[src/rtl/mem_stream_reader.sv]
// mem_stream_reader: reads a (start address, word count) command from an async-read
// memory and streams the words out; first beat one cycle after the command is taken, then one beat/cycle.
// Full valid/ready backpressure: a stalled beat holds data/last stable until the consumer takes it.
// Ports:
//   i_clk, i_rst                         clock; synchronous active-high reset
//   i_start, i_start_addr, i_num_words   command, sampled only while idle
//   o_busy, o_done                       command in progress / one-cycle completion pulse
//   o_mem_raddr, i_mem_rdata             async-read memory port
//   o_ostream_data/valid/last, i_ostream_ready   registered output stream
module mem_stream_reader #(
  parameter int DATAW = 64,
  parameter int DEPTH = 256,
  parameter int ADDRW = $clog2(DEPTH),
  parameter int LENW  = $clog2(DEPTH + 1)
) (
  input  logic             i_clk,
  input  logic             i_rst,
  input  logic             i_start,
  input  logic [ADDRW-1:0] i_start_addr,
  input  logic [LENW-1:0]  i_num_words,
  output logic             o_busy,
  output logic             o_done,
  output logic [ADDRW-1:0] o_mem_raddr,
  input  logic [DATAW-1:0] i_mem_rdata,
  output logic [DATAW-1:0] o_ostream_data,
  output logic             o_ostream_valid,
  output logic             o_ostream_last,
  input  logic             i_ostream_ready
);

  typedef enum logic {
    S_IDLE   = 1'b0,
    S_STREAM = 1'b1
  } state_t;

  state_t           r_state;
  logic [ADDRW-1:0] r_rd_ptr;
  logic [LENW-1:0]  r_remaining;
  logic [DATAW-1:0] r_data;
  logic             r_valid;
  logic             r_last;
  logic             r_done;

  state_t           w_state_nxt;
  logic [ADDRW-1:0] w_rd_ptr_nxt;
  logic [LENW-1:0]  w_remaining_nxt;
  logic [DATAW-1:0] w_data_nxt;
  logic             w_valid_nxt;
  logic             w_last_nxt;
  logic             w_done_nxt;
  logic             w_load;
  logic             w_hs;

  // A new word may enter the output register when it is empty or being drained
  // this cycle; that overlap is what gives one beat per cycle.
  assign w_load = (r_state == S_STREAM) && (r_remaining != '0) && (!r_valid || i_ostream_ready);
  assign w_hs   = r_valid && i_ostream_ready;

  always_comb begin
    w_state_nxt     = r_state;
    w_rd_ptr_nxt    = r_rd_ptr;
    w_remaining_nxt = r_remaining;
    w_data_nxt      = r_data;
    w_valid_nxt     = r_valid;
    w_last_nxt      = r_last;
    w_done_nxt      = 1'b0;

    case (r_state)
      S_IDLE: begin
        if (i_start) begin
          if (i_num_words != '0) begin
            w_rd_ptr_nxt    = i_start_addr;
            w_remaining_nxt = i_num_words;
            w_state_nxt     = S_STREAM;
          end else begin
            // Zero-length command completes immediately without any beat.
            w_done_nxt = 1'b1;
          end
        end
      end
      S_STREAM: begin
        if (w_hs && !w_load) begin
          w_valid_nxt = 1'b0;
        end
        if (w_load) begin
          w_data_nxt      = i_mem_rdata;
          w_valid_nxt     = 1'b1;
          w_last_nxt      = (r_remaining == LENW'(1));
          // Explicit wrap so non-power-of-two depths stay in range.
          w_rd_ptr_nxt    = (r_rd_ptr == ADDRW'(DEPTH - 1)) ? '0 : r_rd_ptr + ADDRW'(1);
          w_remaining_nxt = r_remaining - LENW'(1);
        end
        // Last beat taken: remaining is already zero, so no load can coincide.
        if (w_hs && r_last) begin
          w_valid_nxt = 1'b0;
          w_last_nxt  = 1'b0;
          w_done_nxt  = 1'b1;
          w_state_nxt = S_IDLE;
        end
      end
      default: w_state_nxt = S_IDLE;
    endcase
  end

  always_ff @(posedge i_clk) begin
    if (i_rst) begin
      r_state     <= S_IDLE;
      r_rd_ptr    <= '0;
      r_remaining <= '0;
      r_data      <= '0;
      r_valid     <= 1'b0;
      r_last      <= 1'b0;
      r_done      <= 1'b0;
    end else begin
      r_state     <= w_state_nxt;
      r_rd_ptr    <= w_rd_ptr_nxt;
      r_remaining <= w_remaining_nxt;
      r_data      <= w_data_nxt;
      r_valid     <= w_valid_nxt;
      r_last      <= w_last_nxt;
      r_done      <= w_done_nxt;
    end
  end

  assign o_busy          = (r_state != S_IDLE);
  assign o_done          = r_done;
  assign o_mem_raddr     = r_rd_ptr;
  assign o_ostream_data  = r_data;
  assign o_ostream_valid = r_valid;
  assign o_ostream_last  = r_last;

endmodule

[config.mk]
export PLATFORM = ihp-sg13g2
export DESIGN_NAME = mem_stream_reader
export DESIGN_NICKNAME = d
export VERILOG_FILES = /design/src/rtl/mem_stream_reader.sv
export SDC_FILE = /design/constraint.sdc
export NUM_CORES = 1
export LEC_CHECK = 0
export BUFFER_PORTS_ARGS = -buffer_cell sg13g2_buf_4
export CAP_MARGIN = 40
export CORE_MARGIN = 22
export CORE_UTILIZATION = 51
export CTS_CLUSTER_DIAMETER = 120
export DETAILED_ROUTE_END_ITERATION = 7
export GPL_TIMING_DRIVEN = 0
export PLACE_DENSITY = 0.91
export RECOVER_POWER = 25
export SLEW_MARGIN = 10
export SYNTH_ARGS = -nofsm -noshare
export SYNTH_HDL_FRONTEND = slang
export SYNTH_SLANG_ARGS = --single-unit
export TNS_END_PERCENT = 5
[constraint.sdc]
create_clock -name i_clk -period 1.4 [get_ports i_clk]
set_input_delay 0.21 -clock i_clk [delete_from_list [all_inputs] [get_ports i_clk]]
set_output_delay 0.21 -clock i_clk [all_outputs]
set_load 0.02 [all_outputs]
==> results of run 1 <==
placed cells by master (no fill, tap or decap), drive strengths merged:
| master | count |
|---|---|
| a21o | 7 |
| a21oi | 87 |
| a221oi | 2 |
| a22oi | 6 |
| and2 | 4 |
| and3 | 1 |
| and4 | 1 |
| buf | 261 |
| dfrbpq | 85 |
| inv | 16 |
| mux2 | 2 |
| nand2 | 139 |
| nand2b | 6 |
| nand3 | 14 |
| nand3b | 4 |
| nand4 | 5 |
| nor2 | 13 |
| nor2b | 8 |
| nor3 | 9 |
| nor4 | 5 |
| o21ai | 7 |
| or2 | 3 |
| or3 | 5 |
| or4 | 1 |
| tiehi | 85 |
area by class of cell:
class                           instances  share of cell area, %
Multi-Input combinational cell        329                   26.0
Clock buffer                           17                   3.50
Sequential cell                        85                   37.3
Buffer                                 32                   3.14
Clock inverter                         11                  0.535
Tie cell                               85                   5.51
Timing Repair Buffer                  212                   23.8
Inverter                                5                  0.259
per-stage QoR:
step,hold WS [ns],total power (W),instance area (um^2)
after floorplan,0.301,0.00417,8000
after global placement,0.288,0.00462,10300
after detailed placement,0.294,0.00471,10500
after CTS,0.0248,0.00632,11200
after global routing,0.0130,0.00657,11200
final,0.0384,0.00635,11200
sequential cells by signal, indices dropped and copies added (netlist names):
register	cells
o_ostream_valid	1
o_mem_raddr	8
o_ostream_data	64
o_busy	1
o_done	1
o_ostream_last	1
r_remaining	9
routing by layer:
metal / GRT usage, % / share of wire [%] / wire length (um)
Metal2: 26.7 / 52 / 10600
Metal3: 15.3 / 43 / 8880
Metal4: 0.275 / 4.7 / 963
Metal5: 0 / 0.13 / 27
repair_timing:
action / in CTS / in global routing
pin swaps: 4 / 9
endpoints found under the setup margin: 82 / 70
setup buffers: 15 / 9
resized for setup: 33 / 33
how the worst max path moves through the flow:
stage / start / cells past startpoint / slack [ns] / end
floorplan: o_busy$_SDFF_PP0_ / 7 / 0.22 / o_mem_raddr[3]$_SDFFE_PP0P_
global placement: i_num_words[4] / 7 / -0.13 / o_mem_raddr[3]$_SDFFE_PP0P_
detailed placement: o_busy$_SDFF_PP0_ / 13 / -0.65 / o_mem_raddr[5]$_SDFFE_PP0P_
CTS: o_busy$_SDFF_PP0_ / 13 / 0.007 / o_mem_raddr[5]$_SDFFE_PP0P_
global route: r_remaining[6]$_SDFFE_PP0P_ / 9 / -0.01 / r_remaining[4]$_SDFFE_PP0P_
finish: r_remaining[5]$_SDFFE_PP0P_ / 9 / 0.06 / r_remaining[4]$_SDFFE_PP0P_
logic make-up (layout without fill, tap and decap cells):
| kind of cell | after synthesis | in the layout |
|---|---|---|
| AND/OR/NAND/NOR | 218 | 218 |
| AO/OA/AOI/OAI | 109 | 109 |
| other | 1 | 85 |
| buffers and inverters | 37 | 277 |
| flip-flops | 85 | 85 |
| multiplexers | 2 | 2 |
tightest hold or removal path, stage by stage:
cell and delay, ns:
buf_4 0.06, nand2_1 0.03, a21oi_1 0.05
report_power, final:
part | internal [W] | total [W] | switching [W]
Sequential | 0.00355 | 0.00364 | 0.0000904
Clock | 0.000885 | 0.00154 | 0.000653
Combinational | 0.000570 | 0.00117 | 0.000595
==> impl_metrics.ini, run 1 <==
[critical_path]
ff2ff_path_depth = 9
cp.arrival_ns = 1.55
cp_common_cell = buf_8
path_cells = nor4_2 > nand3b_1 > buf_4 > buf_1 > a22oi_1 > buf_8 > buf_8 > nand2b_1 > a21oi_1
worstReg2RegEnd = r_remaining[4]$_SDFFE_PP0P_
crit_required_ns = 1.61
slowest_stage = dfrbpq_2
crit_fanout = 8
crit_type = flip-flop to flip-flop
critPathTopFamily = buffers and inverters
critical_path.max_stage_delay_ns = 0.21
reg2reg_slack_ns = 0.06
crit_buf_inv = 4
cp-end-kind = flip-flop
r2r-start = r_remaining[5]$_SDFFE_PP0P_
start_kind = flip-flop

[logic_synthesis]
yosysMostFrequentCell = nand2_1
synth_area_leaders = dfrbpq_1 (56%), nand2_1 (14%), a21oi_1 (11%), buf_1 (1.9%), nand3_1 (1.7%)
synth_simple_gate_area_share_pct = 24.5
synth.distinct_cells = 33
netlist.area_leader.share_pct = 56.3
netlist_instances = 452
synth_area_leader_cell = dfrbpq_1
yosys-top-cells-count = nand2_1 (139), a21oi_1 (86), dfrbpq_1 (85), buf_1 (19), nand3_1 (14)
synth_warnings = 1
synth_area_mm2 = 0.00739
synth_comb_area_leader = simple AND/OR/NAND/NOR gates
synth_compound_area_share_pct = 14.1
synthFlopType = dfrbpq_1
yosys_register_bits = 85
synth_xor_area_share_pct = 0
synthMuxAreaShare_pct = 0.515
synth_area_per_cell_um2 = 16.4
seq_area_frac_synth_pct = 56.3

[hold_path]
hold_path_startpoint = i_mem_rdata[23]
whs_path_depth = 3
min_to = o_ostream_data[23]$_SDFFE_PP0P_
hp-class = input pin to flip-flop

[clocking]
cts_root_buf = buf_4
cts_tree = built
cts_hold_buf = 0
numCtsBuffers = 17
cts.path.max_buffers = 2
clock_sinks = 85
clk_latency_ns = 0.34
path_clk_slew_ns = 0.04
htreeDepth = 4

[run_status]
status = finished, violations left
violations = fanout limit

[layout]
finalNonFillerCells = 776
nNetsFinal = 852
final_util_pct = 79.6
multi_input_area_mm2 = 0.00291
n_fill_cell = 532
drive_gt1_share_pct = 25.9
area_growth_pct = 51.5
regArea_mm2 = 0.00417
diodes = 0

[routing]
drt-wirelength-per-cell_um = 26.4
via_per_inst = 5.44
drt_iter0_markers = 208
drc_errors = 0
final_antenna_net_count = 0
totalWireLength_um = 20500
firstDrtPassIters = 5
vias = 4225

[sta]
timing.final.crit_share_pct = 95.6
final.setup.worst_slack_ns = 0.0611
hold_viol = 0
fin_crit_ns = 1.34
tightest_slew_ns = 0.292
drv_fanout = 1
max_freq_mhz = 747
report.final.slew_viol_count = 0
rsz0062_at_grt = true
setup_viol = 0
slew_headroom_pct = 88.3
setup-tns-final_ns = 0
finalClockSkew_ns = 0.00944

[placed_design]
place_congestion = 0.571
place_ws_ns = -0.654
hpwl_um = 16100
io_buffers = 159
place_inst = 727

[global_routing]
grt_pass1_vias = 4250
grt_pass1_wl_um = 30300
overflow = 0
grtUsageTotal_pct = 10.2
grt_max_degree = 17
antenna_found_initial = 0

[floorplan]
taps = 0
core-area_mm2 = 0.0141
rows = 31
start_util_pct = 52.6
die-area_mm2 = 0.0270
fp.dieW_um = 164
io_pins = 161
die_h_um = 164

[pwr]
power-per-cell-area_mw_per_mm2 = 567
irDropWorstVdd_mv = 12.9
power.leakage_nw = 277

[flow_run]
max-cap-violations = 0
(Power assumes the default switching activity.)
==> inputs of run 2 (changes only) <==
==> constraint.sdc (replaced) <==
create_clock -name i_clk -period 1.4 [get_ports i_clk]
set_input_delay 0.14 -clock i_clk [delete_from_list [all_inputs] [get_ports i_clk]]
set_output_delay 0.14 -clock i_clk [all_outputs]
set_load 0.02 [all_outputs]
==> run 2 against run 1 <==
  * The run ends with fanout limit, setup timing unresolved
  * Clock power about the same
  * Utilization is 7.6 points higher
  * Combinational power rose by 14%
  * Design area is 9.6% higher
  * Clock-buffer cell count did not move
  * Non-clock buffer count grew 59
  * Power increased by 2.9%
  * Largest cell class unchanged
  * Largest power group unchanged
==> impl_metrics.ini, run 2 (synthesis results as in run 1) <==
[run_status]
status = finished, violations left
violations = fanout limit, setup timing

[flow_run]
max-cap-violations = 0

[placed_design]
io_buffers = 159
place_ws_ns = -0.654
hpwl_um = 16100
place_congestion = 0.571
place_inst = 727

[global_routing]
metal3_usage_pct = 16.4
grt_pass1_vias = 4588
grt_max_degree = 17
grt_use_metal2_pct = 32.9
grt_pass1_wl_um = 35100
antenna_found_initial = 0
metal4_usage_pct = 0.567
overflow = 0
grtUsageTotal_pct = 11.9
gr-max-usage-layer = Metal2

[hold_path]
hp-class = input pin to flip-flop
hold_path_startpoint = i_ostream_ready
min_to = o_done$_SDFF_PP0_
whs_path_depth = 3

[floorplan]
start_util_pct = 52.6
fp.dieW_um = 164
die_h_um = 164
die-area_mm2 = 0.0270
core-area_mm2 = 0.0141
rows = 31
taps = 0
io_pins = 161

[layout]
diodes = 0
largest_register_ffs = 64
final_cell_mix = nand2_1 (138), buf_4 (130), tiehi (85), a21oi_1 (82), dfrbpq_1 (81)
area_growth_pct = 66.0
finalNonFillerCells = 835
nNetsFinal = 911
final_util_pct = 87.3
drive_gt1_share_pct = 24.2
final_common_cell = nand2_1

[pwr]
irDropWorstVdd_mv = 7.60
power-per-cell-area_mw_per_mm2 = 532
power.leakage_nw = 244

[critical_path]
critical_path.max_stage_delay_ns = 0.23
path_cells = nor4_2 > nand3b_1 > buf_4 > nand2_2 > buf_8 > buf_16 > buf_2 > buf_4 > nand2_1 > a21oi_1
cp-end-kind = flip-flop
cp.arrival_ns = 1.60
start_kind = flip-flop
crit_type = flip-flop to flip-flop
crit_fanout = 8
slowest_stage = dfrbpq_1
cp_common_cell = buf_4
reg2reg_slack_ns = -0.008
worstReg2RegEnd = o_ostream_data[27]$_SDFFE_PP0P_
ff2ff_path_depth = 10
crit_required_ns = 1.59
r2r-start = r_remaining[1]$_SDFFE_PP0P_

[routing]
drt-wirelength-per-cell_um = 29.0
firstDrtPassIters = 4
drt_iter0_markers = 248
drc_errors = 0
vias = 4758
final_antenna_net_count = 0
totalWireLength_um = 24200
via_per_inst = 5.70

[clocking]
cts.path.max_buffers = 2
cts_tree = built
numCtsBuffers = 17
path_clk_slew_ns = 0.04
clk_latency_ns = 0.33
cts_root_buf = buf_4
clock_sinks = 85
htreeDepth = 4

[sta]
report.final.slew_viol_count = 0
hold_ws_ns = 0.0214
hold_viol = 0
setup-tns-final_ns = -0.00832
max_freq_mhz = 710
tightest_slew_ns = 0.300
slew_headroom_pct = 88.0
final.setup.worst_slack_ns = -0.00832
drv_fanout = 1
rsz0062_at_grt = true
finalClockSkew_ns = 0.00460
fin_crit_ns = 1.41
timing.final.crit_share_pct = 101
setup_viol = 1
-- run 2: changes by cell type in the layout (fill, tap and decap cells not counted), sizes merged --
cell / delta
dlygate4sd3: +64
buf: -5
-- run 2: area by class of cell --
| class | count | area (um^2) |
|---|---|---|
| repair buffers | 271 | 3730 |
| fillers | 416 | 1790 |
| inverters | 5 | 29.0 |
| flip-flops and latches | 85 | 4170 |
| tie cells | 85 | 617 |
| clock inverters | 11 | 59.9 |
| plain buffers | 32 | 352 |
| multi-input cells | 329 | 2920 |
| clock buffers | 17 | 392 |
-- run 2: timing repair --
action	CTS	global route
setup buffers	15	4
hold buffers	64	0
endpoints found under the hold margin	64	0
gates resized for setup	33	35
setup endpoints to repair	82	70
pin swaps	4	10
-- run 2: worst max-delay path by stage --
| stage | endpoint | slack [ns] | cells after the start | from |
|---|---|---|---|---|
| 5_1_grt | o_ostream_data[27]$_SDFFE_PP0P_ | -0.07 | 10 | r_remaining[1]$_SDFFE_PP0P_ |
| 3_5_place_dp | o_mem_raddr[5]$_SDFFE_PP0P_ | -0.65 | 13 | o_busy$_SDFF_PP0_ |
| 2_1_floorplan | o_mem_raddr[3]$_SDFFE_PP0P_ | 0.22 | 7 | o_busy$_SDFF_PP0_ |
| 6_report | o_ostream_data[27]$_SDFFE_PP0P_ | -0.008 | 10 | r_remaining[1]$_SDFFE_PP0P_ |
| 4_1_cts | o_mem_raddr[5]$_SDFFE_PP0P_ | 0.007 | 13 | o_busy$_SDFF_PP0_ |
| 3_3_place_gp | o_mem_raddr[3]$_SDFFE_PP0P_ | -0.06 | 7 | i_num_words[4] |
-- run 2: power by group --
part	switching, W	internal, W
Clock	0.000661	0.000885
Combinational	0.000649	0.000681
Sequential	0.000101	0.00355
Total	0.00141	0.00512
-- run 2: worst max-delay path, delay by kind of cell, from the launching register on --
kind,cells,cell delay (ns)
AOI/OAI and AO/OA,1,0.12
buffers and inverters,5,0.48
and+or+nand+nor,4,0.45
DFF,1,0.23
-- run 2: metal layers --
metal / wire length [um] / share of wire [%]
Metal3: 9650 / 40
Metal2: 13200 / 55
Metal5: 44 / 0.18
Metal4: 1270 / 5.2
-- run 2: through the flow --
step	cell area, um^2	power, W
after floorplan	8000	0.00417
after global placement	10300	0.00462
after detailed placement	10500	0.00471
after CTS	12300	0.00643
after global routing	12300	0.00673
final	12300	0.00653
==> inputs of run 3 (changes only) <==
- BUFFER_PORTS_ARGS: -buffer_cell sg13g2_buf_4 -> not set
- CORE_UTILIZATION: 51 -> 52
- DONT_BUFFER_PORTS: not set -> 1
- PLACE_DENSITY: 0.91 -> 0.79
==> run 3 against run 2 <==
  * Design area fell by 13%
  * Via count fell by 15%
  * Combinational power fell by 21%
  * Worst setup slack better by 0.046 ns
  * Largest power group unchanged
  * The run ends with fanout limit unresolved
==> impl_metrics.ini, run 3 (synthesis results as in run 1) <==
[pwr]
finalPower_w = 0.00634
power.leakage_nw = 302
p_sw_w = 0.00134
power-per-cell-area_mw_per_mm2 = 597
p_int_w = 0.00501
switching_share_pct = 21.0
seqPwrFrac_pct = 59.5
comb_power_share_pct = 16.5
power_frac_clock_pct = 24.0
irDropWorstVdd_mv = 12.1

[critical_path]
reg2reg_slack_ns = 0.04
cp.arrival_ns = 1.58
crit_type = flip-flop to flip-flop
r2r-start = r_remaining[2]$_SDFFE_PP0P_
start_kind = flip-flop
cp-end-kind = flip-flop
crit_required_ns = 1.62
critPathLaunch = r_remaining[2]$_SDFFE_PP0P_
crit_fanout = 4
ff2ff_path_depth = 8

[routing]
vias = 4060
drc_errors = 0
totalWireLength_um = 20900
firstDrtPassIters = 4
via_per_inst = 5.98
drt_iter0_markers = 254
final_antenna_net_count = 0
drt-wirelength-per-cell_um = 30.9

[run_status]
status = finished, violations left
violations = fanout limit

[floorplan]
die_h_um = 163
start_util_pct = 53.0
fp.dieW_um = 163
rows = 31
taps = 0
die-area_mm2 = 0.0266
core-area_mm2 = 0.0139
io_pins = 161

[placed_design]
place_congestion = 0.575
io_buffers = 0
hpwl_um = 14400
place_inst = 568
dpl_cell_area_mm2 = 0.00823

[sta]
finalClockSkew_ns = 0.00628
tightest_slew_ns = 0.297
timing.final.crit_share_pct = 97.3
drv_fanout = 1
hold_viol = 0
max_freq_mhz = 734
rsz0062_at_grt = true
report.final.slew_viol_count = 0
setup_viol = 0
slew_headroom_pct = 88.1
fin_crit_ns = 1.36

[global_routing]
overflow = 0
grt_pass1_wl_um = 29500
grt_max_degree = 17
grt_pass1_vias = 3839
grtUsageTotal_pct = 10.2
antenna_found_initial = 0

[clocking]
htreeDepth = 4
path_clk_slew_ns = 0.04
numCtsBuffers = 17
clk_latency_ns = 0.33
cts_tree = built
cts.path.max_buffers = 2
cts_root_buf = buf_4
clock_sinks = 85

[hold_path]
hp-class = input pin to flip-flop
hold_path_startpoint = i_start_addr[5]
whs_path_depth = 3

[layout]
final_common_cell = nand2_1
n_fill_cell = 547
largest_register_ffs = 64
final_area_mm2 = 0.0106
nNetsFinal = 755
finalNonFillerCells = 679
area_growth_pct = 43.7
diodes = 0
final_cell_mix = nand2_1 (133), tiehi (85), dfrbpq_1 (80), a21oi_1 (73), dlygate4sd3_1 (67)
drive_gt1_share_pct = 14.4

[flow_run]
max-cap-violations = 0
## run 3: metal layers
metal   track usage (%)  wire length, um
Metal2             27.6            11300
Metal3             14.7             8610
Metal4           0.0173             1040
Metal5                0                0
## run 3: final cells by class
cell class	instances	area [um^2]	share of cell area [%]
tie	85	617	5.81
buffer	31	503	4.73
sequential	85	4170	39.3
clock buffer	17	392	3.69
inverter	5	32.7	0.307
timing repair buffer	116	1850	17.4
multi-input combinational	329	3000	28.2
clock inverter	11	59.9	0.564
## run 3: path summary, 6_finish.rpt
kind                                 endpoint
setup / recovery  r_remaining[2]$_SDFFE_PP0P_
hold / removal    o_mem_raddr[5]$_SDFFE_PP0P_
setup reg to reg  r_remaining[2]$_SDFFE_PP0P_
hold reg to reg   r_remaining[7]$_SDFFE_PP0P_
## run 3: power by group through the flow
stage | registers (W) | logic [W] | clock network (W)
finish | 0.00377 | 0.00105 | 0.00152
global route | 0.00379 | 0.00112 | 0.00164
CTS | 0.00377 | 0.000807 | 0.00155
detailed placement | 0.00381 | 0.000586 | 0
global placement | 0.00380 | 0.000519 | 0
floorplan | 0.00375 | 0.000422 | 0
## run 3: critical path: stages, from the launching register on
cell and delay, ns:
dfrbpq_2 0.21, nor4_2 0.21, nand3b_1 0.17, buf_2 0.12, a22oi_1 0.16, buf_8 0.13, buf_1 0.09, nor3_1 0.06
a21o_1 0.11
## run 3: repair_timing
action / CTS / global route
gates resized for setup: 45 / 66
endpoints found under the hold margin: 67 / 1
cloned: 0 / 0
setup buffers: 8 / 10
endpoints found under the setup margin: 82 / 70
pin swaps: 4 / 14
hold buffers: 66 / 1
## run 3: through the flow
step | hold WS, ns | setup TNS [ns] | util [%] | worst slack, ns
final | 0.0146 | 0 | 76.2 | 0.0379
after CTS | 0.00183 | -0.00746 | 72.0 | -0.00746
after detailed placement | 0.251 | -49.62 | 59.0 | -0.753
after global placement | 0.247 | -4.23 | 57.4 | -0.0810
after floorplan | 0.246 | 0 | - | 0.218
after global routing | 0.00122 | -0.397 | 76.2 | -0.0312
